File: src/rtl/mdr_hs.sv
// Memory data/address register pair with a req/ack handshake toward variable-latency memory.
// Optional REQ-phase timeout abort with sticky err flag is enabled by defining MDR_TIMEOUT_EN.
module mdr_hs #(
    parameter int DATA_WIDTH     = 8,
    parameter int ADDR_WIDTH     = 8,
    parameter int TIMEOUT_CYCLES = 15
) (
    input  logic                  clk,
    input  logic                  rst,
    input  logic                  rd_start,
    input  logic                  wr_start,
    input  logic [ADDR_WIDTH-1:0] addr_in,
    input  logic [DATA_WIDTH-1:0] bus_alu,
    input  logic                  mdr_alu_n,
    input  logic                  err_clr,
    output logic [DATA_WIDTH-1:0] bus_c,
    output logic                  mem_req,
    output logic                  mem_we,
    output logic [ADDR_WIDTH-1:0] mem_addr,
    output logic [DATA_WIDTH-1:0] bus_data_out,
    input  logic [DATA_WIDTH-1:0] mem_rdata,
    input  logic                  mem_ack,
    output logic                  busy,
    output logic                  done,
    output logic                  err
);

    typedef enum logic [1:0] {
        IDLE = 2'd0,
        REQ  = 2'd1,
        DONE = 2'd2
    } state_t;

    state_t                state, state_nx;
    logic [ADDR_WIDTH-1:0] mar_q, mar_nx;
    logic [DATA_WIDTH-1:0] wdata_q, wdata_nx;
    logic [DATA_WIDTH-1:0] rdata_q, rdata_nx;
    logic                  req_nx, we_nx, done_nx;

`ifdef MDR_TIMEOUT_EN
    logic [7:0] cnt_q, cnt_nx;
    logic       err_q, err_nx;
`endif

    always_comb begin
        state_nx = state;
        mar_nx   = mar_q;
        wdata_nx = wdata_q;
        rdata_nx = rdata_q;
        req_nx   = mem_req;
        we_nx    = mem_we;
        done_nx  = 1'b0;
`ifdef MDR_TIMEOUT_EN
        cnt_nx   = cnt_q;
        // A clear is overridden below by a timeout in the same cycle.
        err_nx   = err_clr ? 1'b0 : err_q;
`endif
        case (state)
            IDLE: begin
                if (rd_start) begin
                    mar_nx   = addr_in;
                    we_nx    = 1'b0;
                    req_nx   = 1'b1;
                    state_nx = REQ;
`ifdef MDR_TIMEOUT_EN
                    cnt_nx   = '0;
`endif
                end else if (wr_start) begin
                    mar_nx   = addr_in;
                    wdata_nx = bus_alu;
                    we_nx    = 1'b1;
                    req_nx   = 1'b1;
                    state_nx = REQ;
`ifdef MDR_TIMEOUT_EN
                    cnt_nx   = '0;
`endif
                end
            end
            REQ: begin
                if (mem_ack) begin
                    if (!mem_we) begin
                        rdata_nx = mem_rdata;
                    end
                    req_nx   = 1'b0;
                    done_nx  = 1'b1;
                    state_nx = DONE;
                end
`ifdef MDR_TIMEOUT_EN
                else if (cnt_q == 8'(TIMEOUT_CYCLES - 1)) begin
                    req_nx   = 1'b0;
                    done_nx  = 1'b1;
                    err_nx   = 1'b1;
                    state_nx = DONE;
                end else begin
                    cnt_nx = cnt_q + 8'd1;
                end
`endif
            end
            DONE: begin
                state_nx = IDLE;
            end
            default: begin
                state_nx = IDLE;
            end
        endcase
    end

    always_ff @(posedge clk or posedge rst) begin
        if (rst) begin
            state        <= IDLE;
            mar_q        <= '0;
            wdata_q      <= '0;
            rdata_q      <= '0;
            mem_req      <= 1'b0;
            mem_we       <= 1'b0;
            done         <= 1'b0;
        end else begin
            state        <= state_nx;
            mar_q        <= mar_nx;
            wdata_q      <= wdata_nx;
            rdata_q      <= rdata_nx;
            mem_req      <= req_nx;
            mem_we       <= we_nx;
            done         <= done_nx;
        end
    end

`ifdef MDR_TIMEOUT_EN
    always_ff @(posedge clk or posedge rst) begin
        if (rst) begin
            cnt_q <= '0;
            err_q <= 1'b0;
        end else begin
            cnt_q <= cnt_nx;
            err_q <= err_nx;
        end
    end

    assign err = err_q;
`else
    logic unused_cfg;
    assign unused_cfg = err_clr | (TIMEOUT_CYCLES == 0);
    assign err        = 1'b0;
`endif

    assign busy         = (state != IDLE);
    assign bus_c        = mdr_alu_n ? rdata_q : bus_alu;
    assign mem_addr     = mar_q;
    assign bus_data_out = wdata_q;

endmodule

File: config.mk
export PLATFORM = ihp-sg13g2
export DESIGN_NAME = mdr_hs
export DESIGN_NICKNAME = d
export VERILOG_FILES = /design/src/rtl/mdr_hs.sv
export SDC_FILE = /design/constraint.sdc
export NUM_CORES = 1
export LEC_CHECK = 0
export BUFFER_PORTS_ARGS = -buffer_cell sg13g2_buf_2
export CORE_MARGIN = 24
export CORE_UTILIZATION = 49
export CTS_BUF_LIST = sg13g2_buf_4 sg13g2_buf_8
export DETAILED_ROUTE_END_ITERATION = 10
export HOLD_SLACK_MARGIN = 0.12
export PLACE_DENSITY = 0.89
export REMOVE_ABC_BUFFERS = 1
export SYNTH_ARGS = -nofsm -noshare
export SYNTH_HDL_FRONTEND = slang
export SYNTH_SLANG_ARGS = --single-unit
File: constraint.sdc
create_clock -name clk -period 1.13 [get_ports clk]
set_clock_uncertainty 0.15 [all_clocks]
set_input_delay 0.113 -clock clk [delete_from_list [all_inputs] [get_ports clk]]
set_output_delay 0.113 -clock clk [all_outputs]
set_load 0.01 [all_outputs]
# After elaboration in Yosys (flattened, before gate mapping)
# Cells that the tools add are included.
dict set report op_classes {
  reduce_logical 9
  n_mux 14
  bitwise_logic 2
  n_eq_ne 3
}
# op count
set ops {}
lappend ops {{8-bit two-way mux} 3}
lappend ops {{3-bit AND reduction} 3}
lappend ops {{1-bit two-way mux} 6}
lappend ops {{2-bit two-way mux} 3}
lappend ops {{2-bit nonzero test} 3}
lappend ops {{2-bit case mux with 2 select lines} 1}
lappend ops {{2-bit AND reduction} 2}
lappend ops {{3-bit != test, second input constant} 1}
lappend ops {{2-bit by 1-bit == test with 1-bit output, second input constant} 1}
lappend ops {{2-bit logical NOT} 1}
lappend ops {{2-bit != test, second input constant} 1}
lappend ops {{1-bit inverter} 2}
lappend ops {{1-bit case mux with 2 select lines} 1}
dict set report word_totals {
  inputBits 31
  wordCells 35
  output_inout_bits 29
  register_bits 29
}

# Logic depth before layout (Yosys ltp)
# Gate-level depths: netlist (run 1).
dict set report logic_depth {
  word_depth 3
  mapped_depth 4
  depth_no_buf 3
}

# Least setup slack after synthesis (run 1)
# OpenSTA, ideal clock, no wires.
dict set report synth_path {
  path_type {register to register}
  from {register state[0]}
  to {register mar_q[0] (netlist: mem_addr[0])}
  setup_ns 0.122
  arrival_time_ns 0.668
  path_buffers 1
  path_slack_ns 0.190
  path_stages_with_launch 5
  cell_sequence {dfrbpq_1 -> nor2_2 -> nor2b_2 -> buf_8 -> mux2_1}
}
dict set report synth_between {
  elab_chain_len 2
}
# item line_no
set synth_lines {}
lappend synth_lines {{start, declared} 34} ;# state_t state, state_nx;
lappend synth_lines {{start signal, assigned} 118} ;# state <= state_nx;
lappend synth_lines {{2-bit logical NOT} 58} ;# case (state)
lappend synth_lines {{2-bit AND reduction (no source line)} n/a}
lappend synth_lines {{end signal, assigned} 119} ;# mar_q <= mar_nx;
lappend synth_lines {{end, declared} 35} ;# logic [ADDR_WIDTH-1:0] mar_q, mar_nx;
# Every way passes these cells.
# A chain may end at the register's enable or synchronous reset.

# Worst setup path after layout (run 1)
dict set report layout_path {
  from {register state[0]}
  to {register state[0]}
}
dict set report layout_between {
  elab_chain_len 3
}
# item line_no
set layout_lines {}
lappend layout_lines {{2-bit by 1-bit == test with 1-bit output / 2-bit logical NOT (equally long branches)} 58}
lappend layout_lines {{2-bit != test (no source line) / 3-bit != test (equally long branches)} n/a}
lappend layout_lines {{2-bit AND reduction (no source line)} n/a}
# Several ways; a longest one is shown, not always the timed one.

==> impl_metrics.json, run 1 <==
{
  "outcome": "completed",
  "relSlewSlack_pct": 90.32,
  "r2r_cells": 3,
  "fmax_mhz": 927.2,
  "drive_above_1_share_pct": 40.00,
  "clock-sinks": 29,
  "fin_area_um2": 3397,
  "ant_nets": 0,
  "grt-ovfl-total": 0,
  "setup_viol": 0,
  "fill_cells": 145,
  "period_minus_slack_ps": 1078,
  "final_cell_mix": "buf_2, mux2_1, dfrbpq_1",
  "initial_core_util_pct": 52.11,
  "syn_area_um2": 2266,
  "htreeDepth": 3,
  "ys_ff_latch": 29,
  "p_total_uw": 3811,
  "path_max_fanout": 7,
  "ios": 60,
  "path_class": "reg -> reg",
  "cp.required_ps": 1060,
  "wl_metal4_um": 51,
  "wl_metal2_mm": 3.487,
  "grt_pass1_vias": 1105,
  "ys_types": 16,
  "die_x_um": 116.0,
  "tapCellCount": 0,
  "tightest_slew_ps": 242.8,
  "num_antenna_cells": 0,
  "antenna_found_initial": 0,
  "firstDrtPassIters": 4,
  "place_hpwl_mm": 3.992,
  "drt_wl_total_mm": 5.751,
  "fanout_violations": 0,
  "crit_path_start": "state[0]$_DFFE_PP0P_",
  "timing.final.crit_share_pct": 95.44,
  "synth_top_area_share_pct": 62.69,
  "seq_area_frac_synth_pct": 62.69,
  "fin_ws_ps": 51.52,
  "core_um2": 4349,
  "postSynthAreaPerCell_um2": 26.05,
  "placed_area_um2": 2785,
  "slew_viol_final": 0,
  "nets": 215,
  "end_kind": "flip-flop",
  "clkTransAtPathRegs_ps": 40,
  "die_area_um2": 13460,
  "grt_use_total_pct": 5.909,
  "cp_slowest_stage_delay_ps": 380,
  "cts_made_buffers": 9,
  "cts_root_buf": "buf_4",
  "crit_chain": "and2_1, dlygate4sd3_1, nor3_1",
  "ir_worst_vdd_mv": 9.190,
  "timing.rr.end": "state[0]$_DFFE_PP0P_",
  "hold_violations": 0,
  "hp-class": "in -> async",
  "rows": 17,
  "vias_per_cell": 5.411,
  "grt_setup_unrepaired": "no",
  "totalNegativeSetupSlack_ps": 0,
  "tritoncts": "built",
  "clk_latency_ps": 210,
  "wl_metal3_mm": 2.211,
  "r2r_slack_ps": 50,
  "arrival_ps": 1010,
  "p_leak_uw": 0.09731,
  "die_h_um": 116.0,
  "syn2layout_area_growth_pct": 49.88,
  "pre_cts_ws_ps": 18.19,
  "place_congestion": 0.5464,
  "yosysWarningCount": 1,
  "synth.largest_area_cell": "dfrbpq_1",
  "max_cap_violations": 0,
  "final_common_cell": "buf_2",
  "grt_max_degree": 9,
  "wire_per_inst_um": 31.09,
  "whs_ps": 147.9,
  "route.top_layer_used": "Metal4",
  "netlist_instances": 87,
  "drt_iter0_markers": 38,
  "grt_pass1_wl_mm": 8.445,
  "clockBufferDepth": 2,
  "port_buffers": 57,
  "crit-reg2reg-launch": "state[0]$_DFFE_PP0P_",
  "synth_area_leaders": "dfrbpq_1, mux2_1, buf_8",
  "drc": 0,
  "crit_path_start_kind": "flip-flop",
  "p_per_area_nw_per_um2": 1122,
  "num_vias": 1001,
  "slowest_stage": "dlygate4sd3_1"
}
[synth_stat cells]
cell      count
nor2b_1       1
buf_1         2
nand3b_1      1
mux2_1       32
buf_8         2
inv_1         3
or3_1         1
a21oi_1       2
dfrbpq_1     29
and2_1        4
nor2_2        1
tielo         1
nor2_1        3
nor2b_2       2
nor3_1        2
buf_4         1
[metrics by stage]
stage / util [%] / cells
6_report: 78.10 / 185
5_1_grt: 78.10 / 185
4_1_cts: 77.93 / 184
3_5_place_dp: 64.04 / 144
3_3_place_gp: 64.04 / 144
2_1_floorplan: - / 82
[critical path, delay by kind of cell (launching register included)]
family / cells / cell delay [ps]
and+or+nand+nor: 2 / 190
buffers and inverters: 1 / 380
DFF: 1 / 230
[layer usage]
metal	up-vias	track usage (%)
Metal1	515	-
Metal2	476	16.44
Metal3	10	8.196
Metal4	0	0
Metal5	-	0
[repair_timing]
action | 4_1_cts | 5_1_grt
endpoints found under the setup margin | 0 | 11
hold buffers | 28 | 0
gates resized for setup | 0 | 2
hold endpoints to repair | 29 | 0
setup buffers | 0 | 1
[state kept, by name, indices dropped and copies added (netlist names)]
name / cells
mem_req: 1
bus_data_out: 8
state: 2
done: 1
mem_we: 1
mem_addr: 8
rdata_q: 8
[worst max-delay path by stage]
stage	depth (start not counted)	to	slack (ps)
after global routing	3	state[0]$_DFFE_PP0P_	20
after floorplan	3	bus_data_out[0]$_DFFE_PP0P_	40
final	3	state[0]$_DFFE_PP0P_	50
after detailed placement	3	rdata_q[0]$_DFFE_PP0P_	20
after CTS	3	rdata_q[0]$_DFFE_PP0P_	8
after global placement	3	rdata_q[4]$_DFFE_PP0P_	60
[power breakdown]
part | switching, uW | internal (uW)
clock network | 256 | 299
logic | 412 | 631
registers | 184 | 2030
total | 851 | 2960
[layout make-up]
class	instances	area (um^2)	area share (%)
clock buffer	9	130.6	3.846
clock inverter	3	16.33	0.4808
inverter	3	16.33	0.4808
multi-input combinational	49	747.5	22.01
sequential	29	1421	41.83
tie	1	7.258	0.2137
timing repair buffer	91	1058	31.14
[kinds of logic (layout without fill, tap and decap cells)]
family	count (synthesis)	count (layout)	synth area share, %
mux	32	32	25.62
flops	29	29	62.69
simple gates	15	15	6.485
buf+inv	8	106	4.083
compound gates	2	2	0.8006
other cells	1	1	0.3203
Power figures use the tool's default switching activity.
==> run 2: changes to the inputs <==
==> config.mk (replaced) <==
export PLATFORM = ihp-sg13g2
export DESIGN_NAME = mdr_hs
export DESIGN_NICKNAME = d
export VERILOG_FILES = /design/src/rtl/mdr_hs.sv
export SDC_FILE = /design/constraint.sdc
export NUM_CORES = 1
export LEC_CHECK = 0
export BUFFER_PORTS_ARGS = -buffer_cell sg13g2_buf_4
export CORE_MARGIN = 24
export CORE_UTILIZATION = 40
export CTS_BUF_LIST = sg13g2_buf_4 sg13g2_buf_8
export DETAILED_ROUTE_END_ITERATION = 10
export HOLD_SLACK_MARGIN = 0.12
export PLACE_DENSITY = 0.75
export REMOVE_ABC_BUFFERS = 1
export SYNTH_ARGS = -nofsm -noshare
export SYNTH_HDL_FRONTEND = slang
export SYNTH_SLANG_ARGS = --single-unit
==> run 2 against run 1 <==
Net effect:
- register-to-register slack hardly changed
- combinational power is 21% higher
- via count is 3.2% lower
- largest cell class is now non-clock buffers
- sequential share of layout area down 4.1 points
- global-route usage fell by 0.97 points
==> impl_metrics.json, run 2 (synthesis results as in run 1) <==
{
  "outcome": "completed",
  "num_antenna_cells": 0,
  "power_frac_clock_pct": 13.4,
  "initial_core_util_pct": 42.14,
  "drt_iter0_markers": 64,
  "core_um2": 5378,
  "final_common_cell": "buf_4",
  "intPower_uw": 3180,
  "wl_metal2_mm": 2.538,
  "final_cell_mix": "buf_4, mux2_1, dfrbpq_1",
  "whs_ps": 159.0,
  "die_x_um": 123.3,
  "regArea_um2": 1421,
  "fill_cells": 219,
  "switching_power_uw": 817.9,
  "grt-ovfl-total": 0,
  "slew_viol_final": 0,
  "drt_wl_total_mm": 5.192,
  "power_frac_comb_pct": 31.6,
  "ir_worst_vdd_mv": 6.886,
  "tapCellCount": 0,
  "crit_path_start_kind": "primary input",
  "period_minus_slack_ps": 1092,
  "wl_metal4_um": 0,
  "tightest_slew_ps": 188.2,
  "max_cap_violations": 0,
  "p_per_area_nw_per_um2": 1060,
  "firstDrtPassIters": 3,
  "crit-reg2reg-launch": "state[1]$_DFFE_PP0P_",
  "drive_above_1_share_pct": 39.58,
  "crit_path_start": "mem_ack",
  "cts_made_buffers": 9,
  "antenna_found_initial": 0,
  "path_class": "in -> reg",
  "place_hpwl_mm": 3.959,
  "setup_viol": 0,
  "relSlewSlack_pct": 92.49,
  "nets": 222,
  "fanout_violations": 0,
  "multi_input_area_um2": 745.7,
  "pre_cts_ws_ps": 85.27,
  "tritoncts": "built",
  "ios": 60,
  "arrival_ps": 1040,
  "fin_ws_ps": 37.91,
  "grt_max_degree": 9,
  "cp-endpoint": "rdata_q[0]$_DFFE_PP0P_",
  "grt_use_total_pct": 4.942,
  "final_cells": 192,
  "place_inst": 148,
  "p_leak_uw": 0.1443,
  "fmax_mhz": 915.7,
  "clk_latency_ps": 210,
  "grt_pass1_wl_mm": 8.164,
  "place_congestion": 0.5715,
  "die_h_um": 123.3,
  "timing.rr.end": "mem_addr[2]$_DFFE_PP0P_",
  "port_buffers": 57,
  "r2r_slack_ps": 50,
  "cts_root_buf": "buf_4",
  "clockBufferDepth": 2,
  "drc": 0,
  "cp.required_ps": 1080,
  "die_area_um2": 15200,
  "hold_violations": 0,
  "htreeDepth": 3,
  "wl_metal3_mm": 2.653,
  "clock-sinks": 29,
  "hp-class": "reg -> reg",
  "final_util_pct": 70.11,
  "end_kind": "flip-flop",
  "ant_nets": 0,
  "vias_per_cell": 5.047,
  "sw_frac_of_total_pct": 20.46,
  "timing.final.crit_share_pct": 96.65,
  "grt_pass1_vias": 1122,
  "clkTransAtPathRegs_ps": 40,
  "rows": 19,
  "path_max_fanout": 8,
  "p_seq_share_pct": 55.0,
  "wire_per_inst_um": 27.04,
  "syn2layout_area_growth_pct": 66.37,
  "num_vias": 969,
  "r2r_cells": 5
}
==> run 2: changes by cell type in the layout (fill, tap and decap cells not counted), sizes merged <==
| cell | delta |
|---|---|
| buf | +6 |
| dlygate4sd3 | +1 |
==> run 2: power by group through the flow <==
stage          registers (uW)  logic, uW  clock network, uW
2_1_floorplan            2240        443                  0
3_3_place_gp             2210       1180                  0
3_5_place_dp             2210       1190                  0
4_1_cts                  2210       1270                547
5_1_grt                  2250       1370                605
6_report                 2200       1260                537
==> run 2: timing repair <==
| action | CTS | global route |
|---|---|---|
| hold buffers | 29 | 0 |
| gates resized for setup | 0 | 1 |
| setup buffers | 0 | 3 |
| endpoints found under the setup margin | 0 | 6 |
| hold endpoints to repair | 35 | 0 |
==> run 2: routing by layer <==
metal   global-route usage, %  share of wire, %  vias to the layer above
Metal1                      -                 -                      531
Metal2                  11.01                49                      438
Metal3                  8.953                51                        0
Metal4                      0                 0                        0
Metal5                      0                 0                        -
==> run 2: cell type report <==
| class | instances | share of cell area, % |
|---|---|---|
| Inverter | 3 | 0.4331 |
| Clock buffer | 9 | 3.465 |
| Clock inverter | 3 | 0.4331 |
| Tie cell | 1 | 0.1925 |
| Sequential cell | 29 | 37.68 |
| Multi-Input combinational cell | 49 | 19.78 |
| Timing Repair Buffer | 98 | 38.02 |
==> run 2: how the worst min path moves through the flow <==
stage                                 startpoint                     end  depth (start not counted)
after global placement                  rd_start      mem_we$_DFFE_PP0P_                          2
after floorplan                         rd_start      mem_we$_DFFE_PP0P_                          1
final                       state[1]$_DFFE_PP0P_    state[0]$_DFFE_PP0P_                          1
after global routing      rdata_q[7]$_DFFE_PP0P_  rdata_q[7]$_DFFE_PP0P_                          1
after CTS                   state[1]$_DFFE_PP0P_    state[0]$_DFFE_PP0P_                          1
after detailed placement                rd_start      mem_we$_DFFE_PP0P_                          2
==> run 2: worst max-delay path: stages <==
cell           delay (ps)
dlygate4sd3_1         350
buf_4                  90
nor2b_2               110
and2_1                120
buf_8                 100
mux2_1                160
==> run 2: through the flow <==
step	setup TNS (ps)	cell area [um^2]	power, uW
2_1_floorplan	0	2190	2679
3_3_place_gp	0	3128	3381
3_5_place_dp	0	3128	3407
4_1_cts	0	3749	4028
5_1_grt	-0.4527	3770	4219
6_report	0	3770	3998
